[src/rtl/mousetrap_pkg.sv]
// Shared types and defaults for the mousetrap pipeline front-end arbiter.
package mousetrap_pkg;

  typedef enum logic [1:0] {
    StIdle,
    StWait,
    StErr
  } mt_state_e;

  localparam int unsigned DefNreq       = 4;
  localparam int unsigned DefDw         = 8;
  localparam int unsigned DefTimeoutCyc = 255;

  // Index width, never narrower than one bit.
  function automatic int unsigned idx_w(input int unsigned n);
    return (n > 1) ? $clog2(n) : 1;
  endfunction

endpackage

[src/rtl/mousetrap_rr_pick.sv]
// Combinational round-robin pick: first set request at or above the pointer, with wrap.
module mousetrap_rr_pick
  import mousetrap_pkg::*;
#(
  parameter int unsigned NREQ = DefNreq,
  parameter int unsigned IW   = idx_w(NREQ)
) (
  input  logic [NREQ-1:0] i_req,
  input  logic [IW-1:0]   i_rr_ptr,
  output logic            o_valid,
  output logic [IW-1:0]   o_idx
);

  logic [NREQ-1:0] w_rot;
  logic [IW-1:0]   w_off;
  logic [IW:0]     w_sum;

  // Rotate so the pointer lands on bit 0; the lowest set bit is then the offset.
  assign w_rot   = NREQ'({i_req, i_req} >> i_rr_ptr);
  assign o_valid = |i_req;

  always_comb begin
    w_off = '0;
    for (int k = NREQ - 1; k >= 0; k--) begin
      if (w_rot[k]) w_off = IW'(k);
    end
  end

  assign w_sum = {1'b0, w_off} + {1'b0, i_rr_ptr};
  assign o_idx = (w_sum >= (IW + 1)'(NREQ)) ? IW'(w_sum - (IW + 1)'(NREQ)) : w_sum[IW-1:0];

endmodule

[src/rtl/mousetrap_arbiter.sv]
// Round-robin clocked front-end driving bundled data and a two-phase ri into a
// mousetrap stage; the returning ai is synchronised and turned into a one-hot ack.
module mousetrap_arbiter
  import mousetrap_pkg::*;
#(
  parameter int unsigned NREQ        = DefNreq,
  parameter int unsigned DW          = DefDw,
  parameter int unsigned TIMEOUT_CYC = DefTimeoutCyc
) (
  input  logic                     phi1,
  input  logic                     reset,
  input  logic [NREQ-1:0]          req,
  input  logic [NREQ*DW-1:0]       data_in,
  output logic [NREQ-1:0]          ack,
  output logic                     ri,
  output logic [DW-1:0]            data_out,
  input  logic                     ai,
  output logic                     busy,
  output logic [idx_w(NREQ)-1:0]   gnt_idx,
  output logic                     err
);

  localparam int unsigned IW = idx_w(NREQ);
  localparam int unsigned CW = $clog2(TIMEOUT_CYC + 1);

  mt_state_e       r_state, w_state_d;
  logic            r_ai_meta, r_ai_s;
  logic            r_ri, w_ri_d;
  logic [DW-1:0]   r_data, w_data_d;
  logic [IW-1:0]   r_gnt, w_gnt_d;
  logic [NREQ-1:0] r_ack, w_ack_d;
  logic [IW-1:0]   r_ptr, w_ptr_d;
  logic [CW-1:0]   r_cnt, w_cnt_d;
  logic            r_err, w_err_d;
  logic            w_pick_valid;
  logic [IW-1:0]   w_pick_idx;

  mousetrap_rr_pick #(
    .NREQ (NREQ),
    .IW   (IW)
  ) u_pick (
    .i_req    (req),
    .i_rr_ptr (r_ptr),
    .o_valid  (w_pick_valid),
    .o_idx    (w_pick_idx)
  );

  always_comb begin
    w_state_d = r_state;
    w_ri_d    = r_ri;
    w_data_d  = r_data;
    w_gnt_d   = r_gnt;
    w_ack_d   = '0;
    w_ptr_d   = r_ptr;
    w_cnt_d   = r_cnt;
    w_err_d   = r_err;
    unique case (r_state)
      StIdle: begin
        if (r_ai_s != r_ri) begin
          w_err_d   = 1'b1;
          w_state_d = StErr;
        end else if (w_pick_valid && (r_ack == '0)) begin
          // No grant on the ack cycle: the acked requester gets a cycle to drop req.
          w_data_d  = data_in[w_pick_idx*DW +: DW];
          w_gnt_d   = w_pick_idx;
          w_ri_d    = ~r_ri;
          w_cnt_d   = '0;
          w_state_d = StWait;
        end
      end
      StWait: begin
        if (r_ai_s == r_ri) begin
          w_ack_d   = NREQ'(1) << r_gnt;
          w_ptr_d   = (r_gnt == IW'(NREQ - 1)) ? '0 : r_gnt + IW'(1);
          w_state_d = StIdle;
        end else if (r_cnt == CW'(TIMEOUT_CYC - 1)) begin
          w_err_d   = 1'b1;
          w_state_d = StErr;
        end else begin
          w_cnt_d = r_cnt + CW'(1);
        end
      end
      StErr:   ;
      default: w_state_d = StErr;
    endcase
  end

  always_ff @(posedge phi1) begin
    if (reset) begin
      r_state   <= StIdle;
      r_ai_meta <= 1'b0;
      r_ai_s    <= 1'b0;
      r_ri      <= 1'b0;
      r_data    <= '0;
      r_gnt     <= '0;
      r_ack     <= '0;
      r_ptr     <= '0;
      r_cnt     <= '0;
      r_err     <= 1'b0;
    end else begin
      r_state   <= w_state_d;
      r_ai_meta <= ai;
      r_ai_s    <= r_ai_meta;
      r_ri      <= w_ri_d;
      r_data    <= w_data_d;
      r_gnt     <= w_gnt_d;
      r_ack     <= w_ack_d;
      r_ptr     <= w_ptr_d;
      r_cnt     <= w_cnt_d;
      r_err     <= w_err_d;
    end
  end

  assign ack      = r_ack;
  assign ri       = r_ri;
  assign data_out = r_data;
  assign busy     = (r_state == StWait);
  assign gnt_idx  = r_gnt;
  assign err      = r_err;

endmodule

[config.mk]
export PLATFORM = asap7
export DESIGN_NAME = mousetrap_arbiter
export DESIGN_NICKNAME = d
export VERILOG_FILES = /design/src/rtl/mousetrap_pkg.sv /design/src/rtl/mousetrap_rr_pick.sv /design/src/rtl/mousetrap_arbiter.sv
export SDC_FILE = /design/constraint.sdc
export NUM_CORES = 1
export LEC_CHECK = 0
export BUFFER_PORTS_ARGS = -buffer_cell BUFx2_ASAP7_75t_R
export CAP_MARGIN = 20
export CORE_UTILIZATION = 30
export CORNER = WC
export CTS_CLUSTER_DIAMETER = 10
export DETAILED_ROUTE_END_ITERATION = 7
export SLEW_MARGIN = 0
export SYNTH_ARGS = -nofsm -noshare
export SYNTH_HDL_FRONTEND = slang
export SYNTH_SLANG_ARGS = --single-unit
export TNS_END_PERCENT = 20
[constraint.sdc]
# times in ps, capacitances in fF
create_clock -name phi1 -period 450 [get_ports phi1]
set_clock_uncertainty 20 [all_clocks]
set_input_delay 90 -clock phi1 [delete_from_list [all_inputs] [get_ports phi1]]
set_output_delay 90 -clock phi1 [all_outputs]
set_load 2 [all_outputs]
==> metrics.txt, run 1 <==
Worst-Skew Late Latency ~77 ps; Arr. time, crit path between 400 and 500 ps; Rows 33; Critical Path End Type register; Tmin final roughly 430 ps; worst setup path class reg2reg; DRC violations left 0; initial cell density of the core 31.3%; fraction of final layout cells sized beyond drive strength 1 about half; RSZ-0062 raised after global routing no; syn_nets 240; die footprint between 100 and 150 um2; post-synth cell types 31; drt pass-1 iters 3; final hold violations 0; Crit Path Max Fanout 6; slew margin rel. a little over half; Max Root-Sink Buffers 2; Post-Route WL about 510 um; global placement routability congestion 0.527; worst hold path type in2reg; Port Buffers 55; synthesized area between 20 and 30 um2; max cap viols 0; GRT Residual Overflow 0; Initial DRC Count 36; filler instances about 430; largest net degree at the start of global routing 18; post-DP HPWL 418 um; Mapped Avg Cell Area roughly 0.13 um2; Synth Instances around 200; CP Cell Sequence OR4x1 -> OR5x1 -> NAND2x1 -> OR3x1 -> AND3x1; CP required 484 ps; CTS Buf Count 5; Pleak between 300 and 400 nW; core area a little over 80 um2; PnR Total Power between 0.2 and 0.3 mW; WL/cell 1.54 um; CTS tree done; detailed-route via count 1,917; Layout area overhead 26.6%; CTS H-Tree Depth 2; first-pass GRT wire length about 860 um; Ys Warns 1; run status completed; Sum Neg Setup Slack 0 ps; Worst path max stage delay roughly 99 ps; root buf cell BUFx2; die height approximately 11 um; Worst-Margin Slew around 150 ps; worst-case vdd ir drop approximately 0.0021 V; Sink Count 30; register area share after synthesis about 34%; critical path's top delay family simple AND/OR/NAND/NOR gates; #FFs+latches synth 30; n_diodes 0; Worst-path clk slew around 51 ps; PD cells 9220 nW/um2; Horiz. Die Dim around 11 um; Buffers & Inverters on Critical Path 0; CP max-delay cell OR5x1; Fmax ~2.3 GHz; NumNets Final roughly 300; vias in the first global route approximately 1,900; Tcrit/Tclk final between 90% and 100%; startpoint types register; final setup violation count 0; Total GRT Usage roughly 5.2%; Slew Viols, Final 0; post-CTS setup buffer count 0; Top Ports 56; drt via density 5.81; Final ANT Viol Nets 0
registers in the layout, indices dropped and copies added (netlist names):
signal and cells:
r_ai_s 1, gnt_idx 2, r_state 2, r_ai_meta 1
ri 1, ack 4, err 1, data_out 8
r_ptr 2, r_cnt 8
metrics by stage:
stage          hold slack, ps  instances  util [%]  setup WS [ps]  cell area (um2)
2_1_floorplan            51.7        201         -           6.34             25.6
3_3_place_gp             52.9        322      38.2           14.0             31.2
3_5_place_dp             52.4        322      38.2           8.92             31.2
4_1_cts                  12.7        330      39.6           10.3             32.4
5_1_grt                  8.75        330      39.6           7.29             32.4
6_report                 15.1        330      39.6           21.9             32.4
final cells by class:
type / count / area, um2 / area share [%]
Multi-Input combinational cell: 128 / 14.2 / 43.8
Sequential cell: 30 / 8.75 / 27.0
Timing Repair Buffer: 70 / 5.18 / 16.0
Tap cell: 66 / 1.92 / 5.94
Inverter: 28 / 1.22 / 3.78
Clock buffer: 8 / 1.12 / 3.47
cell families (layout without fill, tap and decap cells):
kind of cell    after synthesis  count (layout)  synth area share [%]
buf+inv                      43             106                  10.4
compound gates               51              51                  26.6
flops                        30              30                  34.2
simple gates                 73              73                  26.3
xor+xnor                      4               4                  2.51
path summary, 6_finish.rpt:
kind,start,to,slack (ps),cells past startpoint
max,r_cnt[4]$_SDFFE_PP0P_,r_cnt[6]$_SDFFE_PP0P_,22,5
min,ai,r_ai_meta$_SDFF_PP0_,15,2
max reg2reg,r_cnt[4]$_SDFFE_PP0P_,r_cnt[6]$_SDFFE_PP0P_,22,5
min reg2reg,r_ai_meta$_SDFF_PP0_,r_ai_s$_SDFF_PP0_,49,1
power breakdown:
part / switching [mW] / leakage [nW] / total (mW) / internal (mW)
sequential: 0.0144 / 79.5 / 0.106 / 0.0914
combinational: 0.0660 / 275 / 0.133 / 0.0672
clock: 0.0227 / 20.7 / 0.0594 / 0.0366
cells in the mapped netlist, drive strengths merged:
library cell	n	share of area, %
AND2	20	6.8
AND3	13	4.5
AND4	2	0.86
AND5	1	0.46
AO21	5	1.7
AO22	16	8.2
AO221	1	0.57
AO222	8	5.5
AO31	1	0.91
AOI21	5	2.3
AOI221	2	1.6
BUF	15	5.6
DFFHQN	30	34
INV	28	4.8
NAND2	7	2.4
NOR2	12	4.1
NOR3	2	1.3
OA21	2	0.80
OA211	7	3.2
OAI21	4	1.8
OR2	3	1.0
OR3	7	2.5
OR4	5	2.0
OR5	1	0.46
XNOR2	2	1.3
XOR2	2	1.3
per-layer routing:
layer	global-route usage [%]	vias to the layer above	wire, um
M5	1.61	0	16
M7	0	-	0
M4	4.00	21	71
M1	-	830	-
M2	11.1	950	201
M3	9.09	116	220
M6	0	0	0
what timing repair did:
action	CTS	global route
gates resized for setup	0	1
hold buffers	0	0
hold endpoints to repair	0	0
setup endpoints to repair	0	2
placed cells by master, fill, tap and decap left out:
master / instances
BUFx2: 74
DFFHQNx1: 30
INVx1: 28
AND2x2: 20
AO22x1: 16
NOR2x1: 12
AND3x1: 11
AO222x2: 8
NAND2x1: 7
OA211x2: 7
OR3x1: 6
OR4x1: 5
AO21x1: 5
AOI21x1: 5
OAI21x1: 4
OR2x2: 3
XNOR2x2: 2
NOR3x1: 2
AOI221x1: 2
AND3x2: 2
XOR2x2: 2
OA21x2: 2
AND5x1: 1
OR3x2: 1
AND4x1: 1
OR5x1: 1
AO221x1: 1
AO31x2: 1
AND4x2: 1
BUFx4f: 1
BUFx10: 1
BUFx24: 1
BUFx6f: 1
(Power assumes the default switching activity.)
==> run 2, diff against run 1 <==
- SYNTH_HIERARCHICAL: not set -> 1
- SYNTH_MINIMUM_KEEP_SIZE: not set -> 0
==> metrics.txt, run 2 <==
run status completed; synthesized area 26.4 um2 (+3.2%); CP max-delay cell DFFHQNx1; NetSw 0.120 mW (+16%); die height 11.4 um (+1.3%); detailed-route via count 2,015 (+5.1%); CTS Hold Bufs 0 (unchanged); drt pass-1 iters 3 (unchanged); WL M3 218 um (-0.91%); worst setup path class reg2reg; Arr. time, crit path 492 ps (+30 ps); Pint 0.197 mW (+0.91%); fraction of final layout cells sized beyond drive strength 1 47.4% (-0.74 points); Slew Viols, Final 0 (unchanged); final setup violation count 0 (unchanged); Horiz. Die Dim 11.4 um (+1.3%); CTS Buf Count 5 (unchanged); Critical Path End Type register; Fmax 2.26 GHz (-3.4%); top cell type's share of synthesized area 33.1% (-1.1 points); Worst-Margin Slew 96.7 ps (-52.5 ps); Tcrit/Tclk final 98.5% (+3.3 points); DR WL M4 73 um (+2.8%); core area 85.8 um2 (+4.8%); Port Buffers 55 (unchanged); NumNets Final 325 (+7.6%); top cells by area, synth DFFHQNx1, OA211x2, INVx1; Top Ports 56 (unchanged); Post-Route WL 508 um (-0.20%); wire length on M2 199 um (-1.0%); n_diodes 0 (unchanged); Crit Path Max Fanout 8 (+2); Worst-path clk slew 41 ps (-10 ps); Layout area overhead 23.7%; clock share of power 9.8% (-10 points); placed cell count 347 (+7.8%); drt via density 5.71 (-1.7%); CTS H-Tree Depth 2 (unchanged); RSZ-0062 raised after global routing yes; PD cells 9710 nW/um2 (+5.3%); Comb power frac 57.5% (+13 points); most common cell after layout, fill and taps aside BUFx2; CP dominant cell by count OA211x2; Worst-Skew Late Latency 73 ps (-4 ps); die footprint 130 um2 (+2.7%); slew margin rel. 69.8% (+16 points); CP Cell Sequence INVx2 -> AO21x1 -> AO21x1 -> OA211x2 -> BUFx3 -> NAND2x1 -> OA211x2 -> OAI21x1 -> OA211x2; Ys Warns 33 (+32); cell with the most instances after synthesis INVx1; design area 32.7 um2 (+0.90%); initial cell density of the core 30.8% (-0.48 points); Max Root-Sink Buffers 2 (unchanged); r2r setup slk 7 ps (-15 ps); worst-case vdd ir drop 0.00189 V (-12%); Tmin final 443 ps (+14.9 ps); largest net degree at the start of global routing 21 (+3); DRC violations left 0 (unchanged); ys async rst share 0% (unchanged); first-pass GRT wire length 825 um (-3.6%); commonest cells in the netlist INVx1, OA211x2, DFFHQNx1; root buf cell BUFx2; final hold violations 0 (unchanged); Mapped Avg Cell Area 0.114 um2 (-10%); Yosys top cell by area DFFHQNx1; post-synth cell types 30 (-3.2%); Area after DPL 32.2 um2 (+3.0%); GRT Residual Overflow 0 (unchanged); post-CTS setup buffer count 0 (unchanged); CTS tree done; #FFs+latches synth 30 (unchanged); register area share after synthesis 33.1% (-1.1 points); Flop pwr share 32.6% (-2.8 points); Rows 34 (+3.0%); vias in the first global route 1,944 (+2.9%); post-DP HPWL 405 um (-3.0%); startpoint types register; Total GRT Usage 5.04% (-0.16 points); Final ANT Viol Nets 0 (unchanged); post-route insts no fill 353 (+7.0%); fin worst setup slack 6.93 ps (-14.9 ps); most frequent cells in the layout BUFx2, INVx1, OA211x2, DFFHQNx1, NAND2x1; Sink Count 30 (unchanged); Synth Instances 231 (+15%); Pleak 378 nW (+0.77%); max cap viols 0 (unchanged); worst hold path type in2reg; Initial DRC Count 32 (-11%); global placement routability congestion 0.528 (+0.36%); Worst path max stage delay 86 ps (-14 ps); CP required 499 ps (+15 ps); syn_nets 270 (+13%); PostCTS Resize Cnt 0 (unchanged); worst slack, placed -13.7 ps (-22.6 ps); ys flop type DFFHQNx1; Fin Hold WS 24.0 ps (+8.91 ps); switch share 37.8% (+3.3 points); WL/cell 1.44 um (-6.7%)
==> run 2: changes by cell type after synthesis, moves of 5 or more <==
cell     previous run  this run
AO222x2             8         0
NOR2x1             12         7
INVx1              28        47
OA211x2             7        31
AO21x1              5        10
NAND2x1             7        20
OAI21x1             4        13
AND3x1             12         5
AO22x1             16         2
BUFx2               8        20
AND2x2             20         4
==> run 2: per-stage QoR <==
step / utilization (%) / power (mW) / TNS (ps)
2_1_floorplan: - / 0.271 / -240
3_3_place_gp: 37.5 / 0.289 / -65.3
3_5_place_dp: 37.5 / 0.290 / -90.6
4_1_cts: 38.1 / 0.320 / 0
5_1_grt: 38.1 / 0.331 / -35.7
6_report: 38.1 / 0.317 / 0
==> run 2: worst max-delay path, delay by kind of cell (launching register included) <==
family | cells | cell delay, ps
buf+inv | 2 | 68
simple gates | 1 | 21
compound gates | 6 | 242
flops | 1 | 86
==> run 2: power by group through the flow <==
stage               clock network, mW  logic [mW]  registers (mW)
floorplan                           0       0.167           0.105
global placement                    0       0.183           0.107
detailed placement                  0       0.184           0.106
CTS                            0.0319       0.184           0.104
global route                   0.0337       0.193           0.104
finish                         0.0312       0.182           0.104
==> run 2: kinds of logic (layout without fill, tap and decap cells) <==
| family | Yosys count | count (layout) | share of synthesized area, % |
|---|---|---|---|
| AOI/OAI and AO/OA | 66 | 66 | 28.1 |
| and+or+nand+nor | 56 | 56 | 20.2 |
| xor gates and xnor gates | 4 | 4 | 2.43 |
| buffers and inverters | 75 | 129 | 16.2 |
| DFF | 30 | 30 | 33.1 |
==> run 2: final cells by class <==
class	count	area (um2)
Fill cell	444	53.1
Multi-Input combinational cell	126	13.4
Sequential cell	30	8.75
Timing Repair Buffer	74	5.86
Inverter	49	2.22
Tap cell	68	1.98
Clock buffer	6	0.481
==> run 2: per-layer routing <==
layer | track usage [%] | vias up | part of all wire, %
M5 | 1.79 | 0 | 3.1
M6 | 0 | 0 | 0
M2 | 10.1 | 1019 | 39
M7 | 0 | - | 0
M3 | 9.06 | 110 | 43
M4 | 4.02 | 21 | 14
M1 | - | 865 | -
==> run 2: worst paths after layout <==
kind	from	endpoint	cells past startpoint
worst max-delay path	r_ptr[0]$_SDFFE_PP0P_	data_out[0]$_SDFFE_PP0P_	9
worst min-delay path	ai	r_ai_meta$_SDFF_PP0_	2
worst max register to register	r_ptr[0]$_SDFFE_PP0P_	data_out[0]$_SDFFE_PP0P_	9
worst min register to register	r_ai_meta$_SDFF_PP0_	r_ai_s$_SDFF_PP0_	1
==> run 3, diff against run 2 <==
- CORE_MARGIN: not set -> 1.5
- MAX_ROUTING_LAYER: not set -> M5
- PLACE_DENSITY_LB_ADDON: not set -> 0.1
==> metrics.txt, run 3 (synthesized netlist as in run 2, its figures left out) <==
PostCTS Resize Cnt 0 (unchanged); Horiz. Die Dim 12.4 um (+8.8%); Post-Route WL 556 um (+9.4%); r2r setup slk 9 ps (+2 ps); core area 85.8 um2 (unchanged); NetSw 0.122 mW (+1.7%); die footprint 153 um2 (+18%); max cap viols 0 (unchanged); Initial DRC Count 80 (+150%); CTS tree done; CP required 502 ps (+3 ps); M2 Use GR 10.5% (+0.46 points); most common cell after layout, fill and taps aside BUFx2; CTS Buf Count 5 (unchanged); slew margin rel. 69.3% (-0.43 points); M4 Use GR 3.06% (-0.96 points); Rows 34 (unchanged); post-CTS setup buffer count 0 (unchanged); NumNets Final 326 (+0.31%); Post-Route Utilization 38.4% (+0.27 points); Worst Hold Depth 2 (unchanged); Sink Count 30 (unchanged); final setup violation count 0 (unchanged); Comb power frac 55.6% (-1.9 points); CTS Hold Bufs 0 (unchanged); Flop pwr share 31.6% (-1.0 points); Worst-Skew Late Latency 75 ps (+2 ps); first-pass GRT wire length 870 um (+5.5%); placed cell count 348 (+0.29%); Final ANT Viol Nets 0 (unchanged); CTS H-Tree Depth 2 (unchanged); startpoint types register; clock share of power 12.9% (+3.1 points); CP Cell Sequence INVx2 -> AO21x1 -> AO21x1 -> OA211x2 -> BUFx6f -> NAND2x1 -> OA211x2 -> OAI21x1 -> OA211x2; final hold violations 0 (unchanged); Max Root-Sink Buffers 2 (unchanged); worst setup path class reg2reg; vias in the first global route 1,918 (-1.3%); CP max-delay cell DFFHQNx1; hold path startpoint ai; Tcrit/Tclk final 98.0% (-0.42 points); GRT Residual Overflow 0 (unchanged); r2r endpoint data_out[3]$_SDFFE_PP0P_; design area 32.9 um2 (+0.71%); Pint 0.204 mW (+3.8%); worst-case vdd ir drop 0.00205 V (+8.6%); worst hold path type in2reg; PD cells 9930 nW/um2 (+2.3%); drt pass-1 iters 3 (unchanged); n_diodes 0 (unchanged); GR Util M3 7.21% (-1.8 points); root buf cell BUFx2; filler instances 467 (+5.2%); Fin Hold WS 19.2 ps (-4.76 ps); Layout area overhead 24.6%; PnR Total Power 0.327 mW (+3.0%); GRT busiest layer M2; post-route insts no fill 356 (+0.85%); switch share 37.3% (-0.48 points); Tmin final 441 ps (-1.88 ps); Fmax 2.27 GHz (+0.43%); Area after DPL 32.1 um2 (-0.14%); CP dominant cell by count OA211x2; die height 12.4 um (+8.8%); DRC violations left 0 (unchanged); detailed-route via count 2,017 (+0.099%); Top Ports 56 (unchanged); most frequent cells in the layout BUFx2, INVx1, OA211x2, DFFHQNx1, NAND2x1; global placement routability congestion 0.565 (+7.0%); Pleak 381 nW (+0.84%); initial cell density of the core 30.8% (unchanged); Crit Path Max Fanout 21 (+13); worst flop-to-flop path startpoint r_ptr[0]$_SDFFE_PP0P_; post-DP HPWL 440 um (+8.7%); Slew Viols, Final 0 (unchanged); Worst path max stage delay 87 ps (+2 ps); Worst-path clk slew 45 ps (+4 ps); Critical Path End Type register; cells on worst reg2reg path 9 (unchanged); drt via density 5.67 (-0.74%); run status completed; Port Buffers 55 (unchanged); Hold Crit Endpoint r_ai_meta$_SDFF_PP0_; fraction of final layout cells sized beyond drive strength 1 47.9% (+0.55 points); Total GRT Usage 5.81% (+0.77 points); Arr. time, crit path 493 ps (about the same); largest net degree at the start of global routing 22 (+4.8%); WL/cell 1.56 um (+8.5%); RSZ-0062 raised after global routing yes; Worst-Margin Slew 98.1 ps (+1.38 ps)
==> run 3: cell types whose count changed in the layout (fill, tap and decap cells not counted) <==
cell / change
BUFx3: +2
BUFx2: +2
BUFx10: +1
BUFx6f: -2
==> run 3: how the worst max path moves through the flow <==
stage | from | endpoint | cells past startpoint
after floorplan | req[0] | data_out[1]$_SDFFE_PP0P_ | 12
after global placement | req[2] | data_out[5]$_SDFFE_PP0P_ | 9
after detailed placement | req[0] | data_out[7]$_SDFFE_PP0P_ | 10
after CTS | r_ptr[0]$_SDFFE_PP0P_ | data_out[7]$_SDFFE_PP0P_ | 9
after global routing | r_ptr[0]$_SDFFE_PP0P_ | data_out[3]$_SDFFE_PP0P_ | 9
final | r_ptr[0]$_SDFFE_PP0P_ | data_out[3]$_SDFFE_PP0P_ | 9
==> run 3: power by group through the flow <==
stage | combinational [mW] | sequential [mW] | clock (mW)
2_1_floorplan | 0.167 | 0.105 | 0
3_3_place_gp | 0.184 | 0.106 | 0
3_5_place_dp | 0.183 | 0.106 | 0
4_1_cts | 0.184 | 0.103 | 0.0432
5_1_grt | 0.193 | 0.104 | 0.0449
6_report | 0.182 | 0.103 | 0.0420
==> run 3: critical path: cells and delay by family (launching register included) <==
family | cells | cell delay [ps]
AO/OA/AOI/OAI | 6 | 234
flip-flops | 1 | 87
buffers and inverters | 2 | 67
AND/OR/NAND/NOR | 1 | 25
==> run 3: per-stage QoR <==
stage	setup slack (ps)	TNS, ps
floorplan	-28.7	-240
global placement	-14.2	-110
detailed placement	-13.9	-102
CTS	8.69	0
global route	-1.72	-4.39
finish	8.81	0
==> run 3: layer usage <==
metal  share of wire, %  wire [um]  up-vias
M4                   11         59       24
M1                    -          -      869
M6                    0          0        0
M3                   39        218      109
M5                  4.3         24        0
M7                    0          0        -
M2                   46        254     1015
==> run 3: layout make-up <==
| cell class | instances | area [um2] | area share (%) |
|---|---|---|---|
| well taps | 68 | 1.98 | 6.03 |
| multi-input cells | 126 | 13.4 | 40.7 |
| clock buffers | 8 | 0.758 | 2.30 |
| inverters | 49 | 2.22 | 6.73 |
| repair buffers | 75 | 5.82 | 17.7 |
| flip-flops and latches | 30 | 8.75 | 26.6 |
